File: src/rtl/ahb_pkg.sv
`default_nettype none
// ============================================================================
// Module   : ahb_pkg
// Purpose  : Shared AHB-Lite encodings for the core-to-AHB master bridge:
//            HTRANS/HBURST/HSIZE values, the bridge state encoding and the
//            alignment predicate used when AHB_MST_ALIGN_CHK_EN is defined.
// Ports    : none (package)
// Revision : 1.0 - initial release
// ============================================================================
package ahb_pkg;

  localparam logic [1:0] HTRANS_IDLE   = 2'b00;
  localparam logic [1:0] HTRANS_NONSEQ = 2'b10;

  localparam logic [2:0] HBURST_SINGLE = 3'b000;

  localparam logic [2:0] HSIZE_BYTE = 3'b000;
  localparam logic [2:0] HSIZE_HALF = 3'b001;
  localparam logic [2:0] HSIZE_WORD = 3'b010;

  typedef enum logic [1:0] {
    ST_IDLE = 2'd0,
    ST_ADDR = 2'd1,
    ST_DATA = 2'd2,
    ST_RSP  = 2'd3
  } state_t;

  // True for a request that must not reach the bus: halfword on an odd
  // address, word not on a 4-byte boundary, or the reserved size 3.
  function automatic logic is_misaligned(input logic [1:0] size,
                                         input logic [1:0] addr_lo);
    logic bad;
    case ({1'b0, size})
      HSIZE_BYTE: bad = 1'b0;
      HSIZE_HALF: bad = addr_lo[0];
      HSIZE_WORD: bad = (addr_lo != 2'b00);
      default:    bad = 1'b1;
    endcase
    return bad;
  endfunction

endpackage
`default_nettype wire

File: src/rtl/ahb_mst_lane.sv
`default_nettype none
// ============================================================================
// Module   : ahb_mst_lane
// Purpose  : Combinational byte-lane steering for the AHB master bridge.
//            Write side replicates right-aligned data across all lanes;
//            read side shifts the addressed lane down and zero-extends.
// Ports    : hsize      - transfer size (AHB encoding)
//            addr_lo    - low two address bits of the transfer
//            wdata      - right-aligned core write data
//            hrdata     - raw AHB read bus
//            hwdata_rep - lane-replicated write data for the bus
//            rdata_ext  - right-aligned, zero-extended read data
// Revision : 1.0 - initial release
// ============================================================================
module ahb_mst_lane
  import ahb_pkg::*;
#(
  parameter int DWIDTH = 32
) (
  input  logic [2:0]        hsize,
  input  logic [1:0]        addr_lo,
  input  logic [DWIDTH-1:0] wdata,
  input  logic [DWIDTH-1:0] hrdata,
  output logic [DWIDTH-1:0] hwdata_rep,
  output logic [DWIDTH-1:0] rdata_ext
);

  logic [DWIDTH-1:0] w_shifted;

  always_comb begin
    w_shifted = hrdata >> {addr_lo, 3'b000};
    case (hsize)
      HSIZE_BYTE: begin
        hwdata_rep = {(DWIDTH/8){wdata[7:0]}};
        rdata_ext  = {{(DWIDTH-8){1'b0}}, w_shifted[7:0]};
      end
      HSIZE_HALF: begin
        hwdata_rep = {(DWIDTH/16){wdata[15:0]}};
        rdata_ext  = {{(DWIDTH-16){1'b0}}, w_shifted[15:0]};
      end
      default: begin
        // Word, and the reserved size 3 when it is let through unchecked.
        hwdata_rep = wdata;
        rdata_ext  = w_shifted;
      end
    endcase
  end

endmodule
`default_nettype wire

File: src/rtl/ahb_master_bridge.sv
`default_nettype none
// ============================================================================
// Module   : ahb_master_bridge
// Purpose  : Single-outstanding core request to AHB-Lite master bridge.
//            IDLE accepts a request, ADDR drives the NONSEQ address phase,
//            DATA waits for hready, RSP returns a one-cycle response.
//            All outputs are registered.
// Config   : AHB_MST_ALIGN_CHK_EN - when defined, misaligned or size=3
//            requests are answered with an error and never reach the bus.
// Ports    : hclk, hreset                       - clock, sync active-high reset
//            req_i/we_i/size_i/addr_i/wdata_i   - core request
//            gnt_o/rvalid_o/rdata_o/err_o       - core handshake and response
//            haddr_o/htrans_o/hwrite_o/hsize_o/hburst_o/hwdata_o - AHB master
//            hready_i/hresp_i/hrdata_i          - AHB slave response
// Revision : 1.0 - initial release
// ============================================================================
module ahb_master_bridge
  import ahb_pkg::*;
#(
  parameter int AWIDTH = 32,
  parameter int DWIDTH = 32
) (
  input  logic              hclk,
  input  logic              hreset,
  input  logic              req_i,
  input  logic              we_i,
  input  logic [1:0]        size_i,
  input  logic [AWIDTH-1:0] addr_i,
  input  logic [DWIDTH-1:0] wdata_i,
  output logic              gnt_o,
  output logic              rvalid_o,
  output logic [DWIDTH-1:0] rdata_o,
  output logic              err_o,
  output logic [AWIDTH-1:0] haddr_o,
  output logic [1:0]        htrans_o,
  output logic              hwrite_o,
  output logic [2:0]        hsize_o,
  output logic [2:0]        hburst_o,
  output logic [DWIDTH-1:0] hwdata_o,
  input  logic              hready_i,
  input  logic              hresp_i,
  input  logic [DWIDTH-1:0] hrdata_i
);

  state_t            r_state;
  logic              r_gnt;
  logic [1:0]        r_htrans;
  logic              r_rvalid;
  logic              r_err;
  logic [DWIDTH-1:0] r_rdata;
  logic [DWIDTH-1:0] r_hwdata;
  logic              r_we;
  logic [1:0]        r_size;
  logic [AWIDTH-1:0] r_addr;
  logic [DWIDTH-1:0] r_wdata;

  logic              w_misaligned;
  logic [DWIDTH-1:0] w_wdata_rep;
  logic [DWIDTH-1:0] w_rdata_ext;

`ifdef AHB_MST_ALIGN_CHK_EN
  assign w_misaligned = is_misaligned(size_i, addr_i[1:0]);
`else
  assign w_misaligned = 1'b0;
`endif

  ahb_mst_lane #(
    .DWIDTH (DWIDTH)
  ) u_lane (
    .hsize      ({1'b0, r_size}),
    .addr_lo    (r_addr[1:0]),
    .wdata      (r_wdata),
    .hrdata     (hrdata_i),
    .hwdata_rep (w_wdata_rep),
    .rdata_ext  (w_rdata_ext)
  );

  always_ff @(posedge hclk) begin
    if (hreset) begin
      r_state  <= ST_IDLE;
      r_gnt    <= 1'b0;
      r_htrans <= HTRANS_IDLE;
      r_rvalid <= 1'b0;
      r_err    <= 1'b0;
      r_rdata  <= '0;
      r_hwdata <= '0;
      r_we     <= 1'b0;
      r_size   <= 2'b00;
      r_addr   <= '0;
      r_wdata  <= '0;
    end else begin
      case (r_state)
        ST_IDLE: begin
          if (req_i && r_gnt) begin
            r_we    <= we_i;
            r_size  <= size_i;
            r_addr  <= addr_i;
            r_wdata <= wdata_i;
            r_gnt   <= 1'b0;
            if (w_misaligned) begin
              // Rejected locally: answer next cycle, bus stays IDLE.
              r_state  <= ST_RSP;
              r_rvalid <= 1'b1;
              r_err    <= 1'b1;
              r_rdata  <= '0;
            end else begin
              r_state  <= ST_ADDR;
              r_htrans <= HTRANS_NONSEQ;
            end
          end else begin
            // Also raises gnt on the first cycle after reset release.
            r_gnt <= 1'b1;
          end
        end
        ST_ADDR: begin
          if (hready_i) begin
            r_state  <= ST_DATA;
            r_htrans <= HTRANS_IDLE;
            r_hwdata <= w_wdata_rep;
          end
        end
        ST_DATA: begin
          // First ERROR cycle (hready low) just waits; the error is taken
          // from hresp on the completing cycle.
          if (hready_i) begin
            r_state  <= ST_RSP;
            r_rvalid <= 1'b1;
            r_err    <= hresp_i;
            r_rdata  <= (r_we || hresp_i) ? '0 : w_rdata_ext;
          end
        end
        ST_RSP: begin
          r_state  <= ST_IDLE;
          r_rvalid <= 1'b0;
          r_err    <= 1'b0;
          r_rdata  <= '0;
          r_gnt    <= 1'b1;
        end
        default: begin
          r_state <= ST_IDLE;
        end
      endcase
    end
  end

  assign gnt_o    = r_gnt;
  assign rvalid_o = r_rvalid;
  assign rdata_o  = r_rdata;
  assign err_o    = r_err;
  assign haddr_o  = r_addr;
  assign htrans_o = r_htrans;
  assign hwrite_o = r_we;
  assign hsize_o  = {1'b0, r_size};
  assign hburst_o = HBURST_SINGLE;
  assign hwdata_o = r_hwdata;

endmodule
`default_nettype wire

File: config.mk
export PLATFORM = asap7
export DESIGN_NAME = ahb_master_bridge
export DESIGN_NICKNAME = d
export VERILOG_FILES = /design/src/rtl/ahb_pkg.sv /design/src/rtl/ahb_mst_lane.sv /design/src/rtl/ahb_master_bridge.sv
export SDC_FILE = /design/constraint.sdc
export NUM_CORES = 1
export LEC_CHECK = 0
export BUFFER_PORTS_ARGS = -buffer_cell BUFx2_ASAP7_75t_R
export CORE_MARGIN = 2.5
export CORE_UTILIZATION = 54
export CORNER = TC
export CTS_CLUSTER_SIZE = 20
export DETAILED_ROUTE_END_ITERATION = 8
export PLACE_DENSITY = 0.82
export SLEW_MARGIN = 20
export SYNTH_ARGS = -nofsm -noshare
export SYNTH_HDL_FRONTEND = slang
export SYNTH_HIERARCHICAL = 1
export SYNTH_MINIMUM_KEEP_SIZE = 0
export SYNTH_SLANG_ARGS = --single-unit
File: constraint.sdc
# times in ps, capacitances in fF
create_clock -name hclk -period 320 [get_ports hclk]
set_input_delay 48 -clock hclk [delete_from_list [all_inputs] [get_ports hclk]]
set_output_delay 48 -clock hclk [all_outputs]
set_load 0.5 [all_outputs]
==> results of run 1 <==
[stage by stage]
step / hold WS, ps / worst slack, ps / util (%) / instance area, µm² / instances
final: 8.46 / 35.3 / 64.8 / 120 / 1083
after global routing: 4.22 / 27.3 / 64.8 / 120 / 1083
after CTS: 6.64 / 45.2 / 64.8 / 120 / 1083
after detailed placement: 67.1 / 47.7 / 61.2 / 113 / 1050
after global placement: 66.7 / 49.4 / 61.2 / 113 / 1050
after floorplan: 66.3 / 73.0 / - / 103 / 824
[flip-flops by register name, indices dropped and copies added (netlist names), 2 cells and up]
| name | flops |
|---|---|
| r_state | 2 |
| haddr_o | 32 |
| r_wdata | 32 |
| rdata_o | 32 |
| r_size | 2 |
| hwdata_o | 32 |
[power by group]
part,switching [W],leakage [nW],internal (W)
sequential,0.0000101,30.4,0.000552
combinational,0.000126,76.2,0.000121
clock,0.000207,9.99,0.000422
total,0.000343,117,0.00110
[routing by layer]
metal	vias to the layer above	part of all wire, %	GRT usage, %
M7	-	0	0
M1	3197	-	-
M4	134	17	5.58
M5	0	5.5	3.45
M3	729	43	15.8
M6	0	0	0
M2	4278	35	20.0
[kinds of logic (layout without fill, tap and decap cells)]
family | after synthesis | after routing | share of synthesized area [%]
other | 1 | 8 | 0.0427
AO/OA/AOI/OAI | 219 | 219 | 23.8
buffers and inverters | 241 | 400 | 15.3
flip-flops | 137 | 137 | 39.0
AND/OR/NAND/NOR | 218 | 218 | 21.7
XOR/XNOR | 1 | 1 | 0.157
[placed cells by master (no fill, tap or decap), types with 2 or more instances in the layout]
cell,count
BUFx2,209
INVx1,138
DFFHQNx1,136
AO21x1,88
OA211x2,76
AND2x2,75
OR5x1,67
NOR2x1,34
AND5x1,32
AO32x2,30
BUFx10,18
BUFx3,14
TIELOx1,8
AO211x2,8
OA21x2,8
BUFx24,5
BUFx6f,4
INVx2,3
AND3x1,3
AO32x1,3
INVx3,3
BUFx4f,2
AO21x2,2
[worst max-delay path by stage]
stage	from	cells past startpoint	to	slack (ps)
final	r_state[0]	3	r_wdata[6]	35
after global routing	r_state[0]	3	r_wdata[23]	27
after detailed placement	hready_i	3	rdata_o[21]	48
after CTS	haddr_o[0]	3	haddr_o[0]	45
after floorplan	r_size[1]	8	hwdata_o[29]	73
after global placement	hready_i	3	rdata_o[20]	49
[what timing repair did]
item / in CTS / in global routing
endpoints found under the setup margin: 0 / 0
hold buffers: 1 / 0
resized for setup: 0 / 0
hold endpoints to repair: 2 / 0
[worst min-delay path, cell delays in order]
cell	delay (ps)
BUFx2	17
AND2x2	19
AO32x2	22
[final cells by class]
cell class,count,share of cell area (%)
Multi-Input combinational cell,438,39.0
Sequential cell,137,33.3
Timing Repair Buffer,225,14.1
Inverter,143,5.37
Clock buffer,28,5.28
Tap cell,100,2.43
Tie cell,8,0.291
Clock inverter,4,0.267
==> run metrics, run 1 <==
Critical Path AT 360 ps; routed wire length per instance 2.52 µm; leakage 117 nW; Hold Startpoint hrdata_i[28]; Netlist cell types 35; Skew-Pair Late Insertion Delay 83 ps; dominant synthesized flop cell DFFHQNx1; Worst path top cell family by delay flip-flops; core footprint 185 µm²; Final GP Congestion 0.597; Largest stage delay, worst path 97 ps; final setup fails 0; first-pass GRT wire length 4060 µm; Post-synth top cells INVx1 (138), DFFHQNx1 (137), AO21x1 (88); post-synthesis sequential area ratio 39.0%; Final nets 1074; vias in the first global route 7428; Worst Path Required 395 ps; Rows 50; Root Buffer BUFx4; Worst-path clk slew 16 ps; total track usage 9.08%; Tightest Pin Transition 137 ps; WL M2 950 µm; Pwr per Cell Area 12000 nW/µm²; total gr overflow 0; WP buf/inv 1; largest area contributor in the netlist DFFHQNx1; Power Total 0.00144 W; M3 routed WL 1170 µm; Die Y 18.8 µm; crit-path max FO 100; DRC violations left 0; H-tree levels 4; share of the synthesized area in the top cell type 39.0%; CTS buffer count 17; initial cell density of the core 55.3%; Mapped Area 102 µm²; Yosys reg bits 137; RSZ-0062 raised after global routing false; type of origin of the critical path flip-flop; largest net degree at the start of global routing 101; Final ANT Viol Nets 0; Syn Area/Cell 0.125 µm²; Period minus WS final 285 ps; crit-path cells INVx8 > OR5x1 > OA211x2; FF-to-FF path depth 3; Vias 8338; Max-Cap Viols 0; top-count cell post-synth INVx1; Worst Setup End Kind flip-flop; Max Transition Viols Final 0; wire length on M4 461 µm; worst hold path class input port to flip-flop; critical path class flip-flop to flip-flop; reg2reg start r_state[0]; FF+latch area 40.0 µm²; area delta synth->final 17.2%; reg2reg end r_wdata[6]; status completed; headroom to the max-slew limit 57.2%; asr flop ratio synth 0%; Setup TNS 0 ps; Syn Inst Count 817; Die W 18.8 µm; Worst Hold Endpoint rdata_o[28]; Layout Skew 5.53 ps; setup bufs post-CTS 0; CTS Sinks 137; multi-input logic area 46.8 µm²; Worst path slowest cell DFFHQNx1; Synthesis Warnings 33; Final period util 89.0%; n_diodes 0; share of layout cells above drive strength 1 47.8%; Max Freq 3510 MHz; die area 353 µm²; port bufs 206; initial DRC count 281; FF-to-FF setup slack 35 ps; final wirelength 2730 µm; Avg Vias per Cell 7.70; I/O pin cnt 212; Hold Vio Cnt, Final 0; # fillers 975; Peak supply drop 5000 µV; DR pass1 iterations 4; post-DP HPWL 2000 µm; hold path cells 3; CTS tree done; Bufs on Longest Clock Path 2; synth top area cells DFFHQNx1 (39%), OA211x2 (8.7%), OR5x1 (7.6%), AO21x1 (7.5%), AND2x2 (6.4%)
No activity file was read; power rests on OpenSTA's default activity.
==> inputs of run 2 (changes only) <==
--- a/config.mk
+++ b/config.mk
@@ -7,11 +7,11 @@
 export LEC_CHECK = 0
 export BUFFER_PORTS_ARGS = -buffer_cell BUFx2_ASAP7_75t_R
 export CORE_MARGIN = 2.5
-export CORE_UTILIZATION = 54
+export CORE_UTILIZATION = 49
 export CORNER = TC
 export CTS_CLUSTER_SIZE = 20
 export DETAILED_ROUTE_END_ITERATION = 8
-export PLACE_DENSITY = 0.82
+export PLACE_DENSITY = 0.79
 export SLEW_MARGIN = 20
 export SYNTH_ARGS = -nofsm -noshare
 export SYNTH_HDL_FRONTEND = slang
==> constraint.sdc (replaced) <==
# times in ps, capacitances in fF
create_clock -name hclk -period 250 [get_ports hclk]
set_input_delay 37.5 -clock hclk [delete_from_list [all_inputs] [get_ports hclk]]
set_output_delay 37.5 -clock hclk [all_outputs]
set_load 0.5 [all_outputs]
==> run 2 against run 1 <==
Net effect: sequential power up 28%; largest cell class unchanged; critical path type unchanged; worst hold slack worse by 1.7 ps; fmax up 15%; final cell count up 2.8%; flip-flop and latch count unchanged; critical path depth unchanged; core utilization down 4.3 points.
==> run metrics, run 2 (synthesis gave the netlist of run 1 again) <==
Setup TNS 0 ps (unchanged); die area 379 µm² (was 353 µm²); Worst Setup End Kind flip-flop (unchanged); Final nets 1100 (was 1074); Final ANT Viol Nets 0 (unchanged); Peak supply drop 5960 µV (was 5000 µV); headroom to the max-slew limit 59.3% (was 57.2%); leakage 120 nW (was 117 nW); Tightest Pin Transition 130 ps (was 137 ps); # fillers 1117 (was 975); final wirelength 2810 µm (was 2730 µm); Die W 19.5 µm (was 18.8 µm); M3 routed WL 1190 µm (was 1170 µm); crit-path max FO 50 (was 100); H-tree levels 4 (unchanged); Layout Skew 6.35 ps (was 5.53 ps); Seq pwr share 39.7% (was 39.1%); total gr overflow 0 (unchanged); WL M2 1010 µm (was 950 µm); Max Transition Viols Final 0 (unchanged); Worst Path Required 326 ps (was 395 ps); Root Buffer BUFx4 (unchanged); Final GP Congestion 0.570 (was 0.597); Largest stage delay, worst path 84 ps (was 97 ps); NetSw 0.000445 W (was 0.000343 W); CTS buffer count 17 (unchanged); Max Freq 4030 MHz (was 3510 MHz); crit-path cells INVx4 > OR5x1 > OA211x2 (was INVx8 > OR5x1 > OA211x2); Avg Vias per Cell 7.62 (was 7.70); CTS Sinks 137 (unchanged); CTS tree done (unchanged); share of layout cells above drive strength 1 49.6% (was 47.8%); Worst path slowest cell DFFHQNx2 (was DFFHQNx1); n_diodes 0 (unchanged); most frequent cells in the layout BUFx2 (218), INVx1 (135), DFFHQNx1 (135) (was BUFx2 (209), INVx1 (138), DFFHQNx1 (136)); initial cell density of the core 50.6% (was 55.3%); Skew-Pair Late Insertion Delay 85 ps (was 83 ps); Die Y 19.5 µm (was 18.8 µm); Hold Vio Cnt, Final 0 (unchanged); FF-to-FF setup slack 2 ps (was 35 ps); DRC violations left 0 (unchanged); Final period util 99.2% (was 89.0%); post-DP HPWL 2070 µm (was 2000 µm); status completed (unchanged); critical path class flip-flop to flip-flop (unchanged); port bufs 206 (unchanged); core footprint 202 µm² (was 185 µm²); routed wire length per instance 2.53 µm (was 2.52 µm); Worst-path clk slew 16 ps (about the same); Pwr per Cell Area 14800 nW/µm² (was 12000 nW/µm²); Max-Cap Viols 0 (unchanged); vias in the first global route 7250 (was 7428); Comb pwr share 18.4% (was 17.1%); Int Power 0.00137 W (was 0.00110 W); worst hold path class input port to flip-flop (unchanged); largest net degree at the start of global routing 101 (unchanged); final setup fails 0 (unchanged); area delta synth->final 19.5% (was 17.2%); most common cell after layout, fill and taps aside BUFx2 (unchanged); initial DRC count 315 (was 281); Vias 8477 (was 8338); Power Total 0.00181 W (was 0.00144 W); switching part of the total 24.5% (was 23.8%); first-pass GRT wire length 4160 µm (was 4060 µm); Layout Utilization 60.5% (was 64.8%); type of origin of the critical path flip-flop (unchanged); RSZ-0062 raised after global routing false (unchanged); Clk pwr share 42.0% (was 43.8%); Rows 52 (was 50); I/O pin cnt 212 (unchanged); Critical Path AT 324 ps (was 360 ps); Bufs on Longest Clock Path 2 (unchanged); total track usage 8.53% (was 9.08%); wire length on M4 431 µm (was 461 µm); Period minus WS final 248 ps (was 285 ps); DR pass1 iterations 4 (unchanged)
run 2: cell types whose count changed in the layout (fill, tap and decap cells not counted), moves of 4 or more:
cell | before | now
BUFx6f | 4 | 12
BUFx10 | 18 | 22
BUFx2 | 209 | 218
BUFx3 | 14 | 18
run 2: worst max-delay path: cells and delay by family (launching register included):
kind,cells,cell delay [ps]
AO/OA/AOI/OAI,1,37
buffers and inverters,1,44
flip-flops,1,84
AND/OR/NAND/NOR,1,58
run 2: metrics by stage:
stage	setup slack (ps)	std cells	hold WS [ps]	instance area [µm²]
3_3_place_gp	7.77	1067	65.4	115
2_1_floorplan	2.97	824	61.9	103
4_1_cts	1.25	1110	5.57	122
5_1_grt	0.381	1113	1.46	122
6_report	2.11	1113	6.75	122
3_5_place_dp	5.49	1067	65.4	115
run 2: power by group through the flow:
stage | logic [W] | registers (W) | clock network, W
after floorplan | 0.000265 | 0.000738 | 0
after global placement | 0.000323 | 0.000739 | 0
after detailed placement | 0.000324 | 0.000740 | 0
after CTS | 0.000329 | 0.000720 | 0.000766
after global routing | 0.000349 | 0.000720 | 0.000786
final | 0.000333 | 0.000720 | 0.000761
run 2: worst paths after layout:
check	start	endpoint	cells after the start
worst max-delay path	r_state[0]	hwrite_o	3
worst max register to register	r_state[0]	hwrite_o	3
worst min-delay path	addr_i[8]	haddr_o[8]	3
worst min register to register	err_o	err_o	2
run 2: cell type report:
cell class / instances / area [µm²] / area share [%]
inverters: 143 / 6.49 / 5.30
flip-flops and latches: 137 / 40.0 / 32.6
tie cells: 8 / 0.350 / 0.286
clock inverters: 3 / 0.321 / 0.262
repair inverters: 1 / 0.0875 / 0.0714
repair buffers: 250 / 19.4 / 15.9
clock buffers: 29 / 5.93 / 4.85
multi-input cells: 438 / 46.8 / 38.2
well taps: 104 / 3.03 / 2.48
run 2: routing by layer:
metal  vias to the layer above  GRT usage, %  share of wire [%]
M7                           -             0                  0
M5                           2          3.71                6.4
M2                        4396          18.9                 36
M6                           0             0                  0
M4                         123          5.32                 15
M1                        3249             -                  -
M3                         707          14.3                 42
run 2: what timing repair did:
action / CTS / global route
setup buffers: 0 / 1
pin swaps: 0 / 2
gates cloned: 0 / 2
gates resized for setup: 3 / 8
hold buffers: 11 / 0
endpoints found under the hold margin: 11 / 0
setup endpoints to repair: 1 / 85
==> inputs of run 3 (changes only) <==
--- a/config.mk
+++ b/config.mk
@@ -7,11 +7,11 @@
 export LEC_CHECK = 0
 export BUFFER_PORTS_ARGS = -buffer_cell BUFx2_ASAP7_75t_R
 export CORE_MARGIN = 2.5
-export CORE_UTILIZATION = 49
+export CORE_UTILIZATION = 54
 export CORNER = TC
 export CTS_CLUSTER_SIZE = 20
 export DETAILED_ROUTE_END_ITERATION = 8
-export PLACE_DENSITY = 0.79
+export PLACE_DENSITY = 0.82
 export SLEW_MARGIN = 20
 export SYNTH_ARGS = -nofsm -noshare
 export SYNTH_HDL_FRONTEND = slang
==> constraint.sdc (replaced) <==
# times in ps, capacitances in fF
create_clock -name hclk -period 270 [get_ports hclk]
set_input_delay 40.5 -clock hclk [delete_from_list [all_inputs] [get_ports hclk]]
set_output_delay 40.5 -clock hclk [all_outputs]
set_load 0.5 [all_outputs]
==> run 3 against run 2 <==
Net effect: power shrank 15%; die area fell by 6.9%; wire length decreased by 2.4%; clock power down 25%; global-route usage is 0.65 points higher; combinational power shrank 9.9%.
==> run metrics, run 3 (synthesis gave the netlist of run 1 again) <==
post-DP HPWL 2050 µm (was 2070 µm); vias in the first global route 7429 (was 7250); Max-Cap Viols 0 (unchanged); Rows 50 (was 52); crit-path cells INVx1 > BUFx4f > BUFx2 (was INVx4 > OR5x1 > OA211x2); Setup TNS 0 ps (unchanged); die area 353 µm² (was 379 µm²); final instance count without filler cells 1090 (was 1113); Hold Vio Cnt, Final 0 (unchanged); status completed (unchanged); Critical Path AT 214 ps (was 324 ps); Max Freq 3930 MHz; port bufs 206 (unchanged); share of layout cells above drive strength 1 48.2% (was 49.6%); first-pass GRT wire length 4060 µm (was 4160 µm); Pwr per Cell Area 12900 nW/µm² (was 14800 nW/µm²); area delta synth->final 16.5% (was 19.5%); Final nets 1086 (was 1100); DR pass1 iterations 4 (unchanged); core footprint 185 µm² (was 202 µm²); Avg Vias per Cell 7.67 (was 7.62); worst hold path class input port to flip-flop (unchanged); # fillers 1032 (was 1117); initial DRC count 291 (was 315); Tightest Pin Transition 139 ps (was 130 ps); Skew-Pair Late Insertion Delay 83 ps (was 85 ps); Root Buffer BUFx4 (unchanged); largest net degree at the start of global routing 101 (unchanged); Die Y 18.8 µm (was 19.5 µm); Final period util 94.2%; Worst Path Required 230 ps (was 326 ps); final wirelength 2740 µm (was 2810 µm); CTS buffer count 17 (unchanged); Final ANT Viol Nets 0 (unchanged); H-tree levels 4 (unchanged); DRC violations left 0 (unchanged); FF-to-FF setup slack 17 ps (was 2 ps); critical path class flip-flop to output port (was flip-flop to flip-flop); total gr overflow 0 (unchanged); most common cell after layout, fill and taps aside BUFx2 (unchanged); CTS tree done (unchanged); total track usage 9.18% (was 8.53%); Worst-path clk slew 13 ps (was 16 ps); most frequent cells in the layout BUFx2 (215), INVx1 (138), DFFHQNx1 (136) (was BUFx2 (218), INVx1 (135), DFFHQNx1 (135)); CTS Sinks 137 (unchanged); Largest stage delay, worst path 49 ps (was 84 ps); final setup fails 0 (unchanged); WP buf/inv 3 (was 1); Hold WS 3.92 ps (was 6.75 ps); dpl cells 1057 (was 1067); Worst path slowest cell DFFHQNx1 (was DFFHQNx2); Worst path top cell family by delay buffers and inverters (was flip-flops); Max Transition Viols Final 0 (unchanged); leakage 115 nW (was 120 nW); Period minus WS final 254 ps; Peak supply drop 5300 µV (was 5960 µV); multi-input logic area 46.8 µm² (unchanged); routed wire length per instance 2.52 µm (was 2.53 µm); Bufs on Longest Clock Path 2 (unchanged); initial cell density of the core 55.3% (was 50.6%); crit-path max FO 26 (was 50); Die W 18.8 µm (was 19.5 µm); Final GP Congestion 0.567 (was 0.570); I/O pin cnt 212 (unchanged); Layout Skew 5.49 ps (was 6.35 ps); FF+latch area 40.0 µm² (about the same); n_diodes 0 (unchanged); RSZ-0062 raised after global routing false (unchanged); headroom to the max-slew limit 56.6% (was 59.3%); Worst Setup End Kind output port (was flip-flop); type of origin of the critical path flip-flop (unchanged); Vias 8360 (was 8477)
run 3: worst reg2reg max path, stage delays in order, from the launching register on:
cell	delay [ps]
DFFHQNx1	48
INVx1	23
OR2x2	50
AND3x1	57
AND2x2	32
AO32x2	27
run 3: final timing paths:
path,startpoint,to,depth (start not counted)
worst max-delay path,haddr_o[0],haddr_o[0],3
worst min-delay path,hreset,r_state[1],3
worst max register to register,r_size[1],rdata_o[27],5
worst min register to register,err_o,err_o,2
run 3: report_power, final:
group	total, W	switching (W)	internal, W
clock network	0.000568	0.000219	0.000349
registers	0.000666	0.0000105	0.000655
logic	0.000300	0.000153	0.000148
run 3: area by class of cell:
class | instances | share of cell area [%]
Clock buffer | 26 | 3.93
Sequential cell | 137 | 33.5
Clock inverter | 1 | 0.0611
Tie cell | 8 | 0.293
Tap cell | 100 | 2.44
Multi-Input combinational cell | 438 | 39.2
Timing Repair Buffer | 237 | 15.2
Inverter | 143 | 5.40
run 3: through the flow:
step / total power, W / util [%] / instance area [µm²] / worst slack, ps
after detailed placement: 0.000981 / 61.7 / 114 / 18.9
after global routing: 0.00157 / 64.5 / 119 / 3.62
after floorplan: 0.000929 / - / 103 / 23.0
final: 0.00153 / 64.5 / 119 / 15.8
after global placement: 0.000978 / 61.7 / 114 / 23.3
after CTS: 0.00154 / 64.3 / 119 / 3.63
run 3: layer usage:
metal	vias up	GRT usage, %	routed length [µm]
M5	0	3.93	172
M3	664	16.0	1150
M4	133	5.38	419
M6	0	0	0
M2	4347	20.1	998
M7	-	0	0
M1	3216	-	-
run 3: repair_timing:
item	CTS	global route
gates resized for setup	0	1
endpoints found under the setup margin	0	1
endpoints found under the hold margin	2	5
setup buffers	0	0
hold buffers	1	5
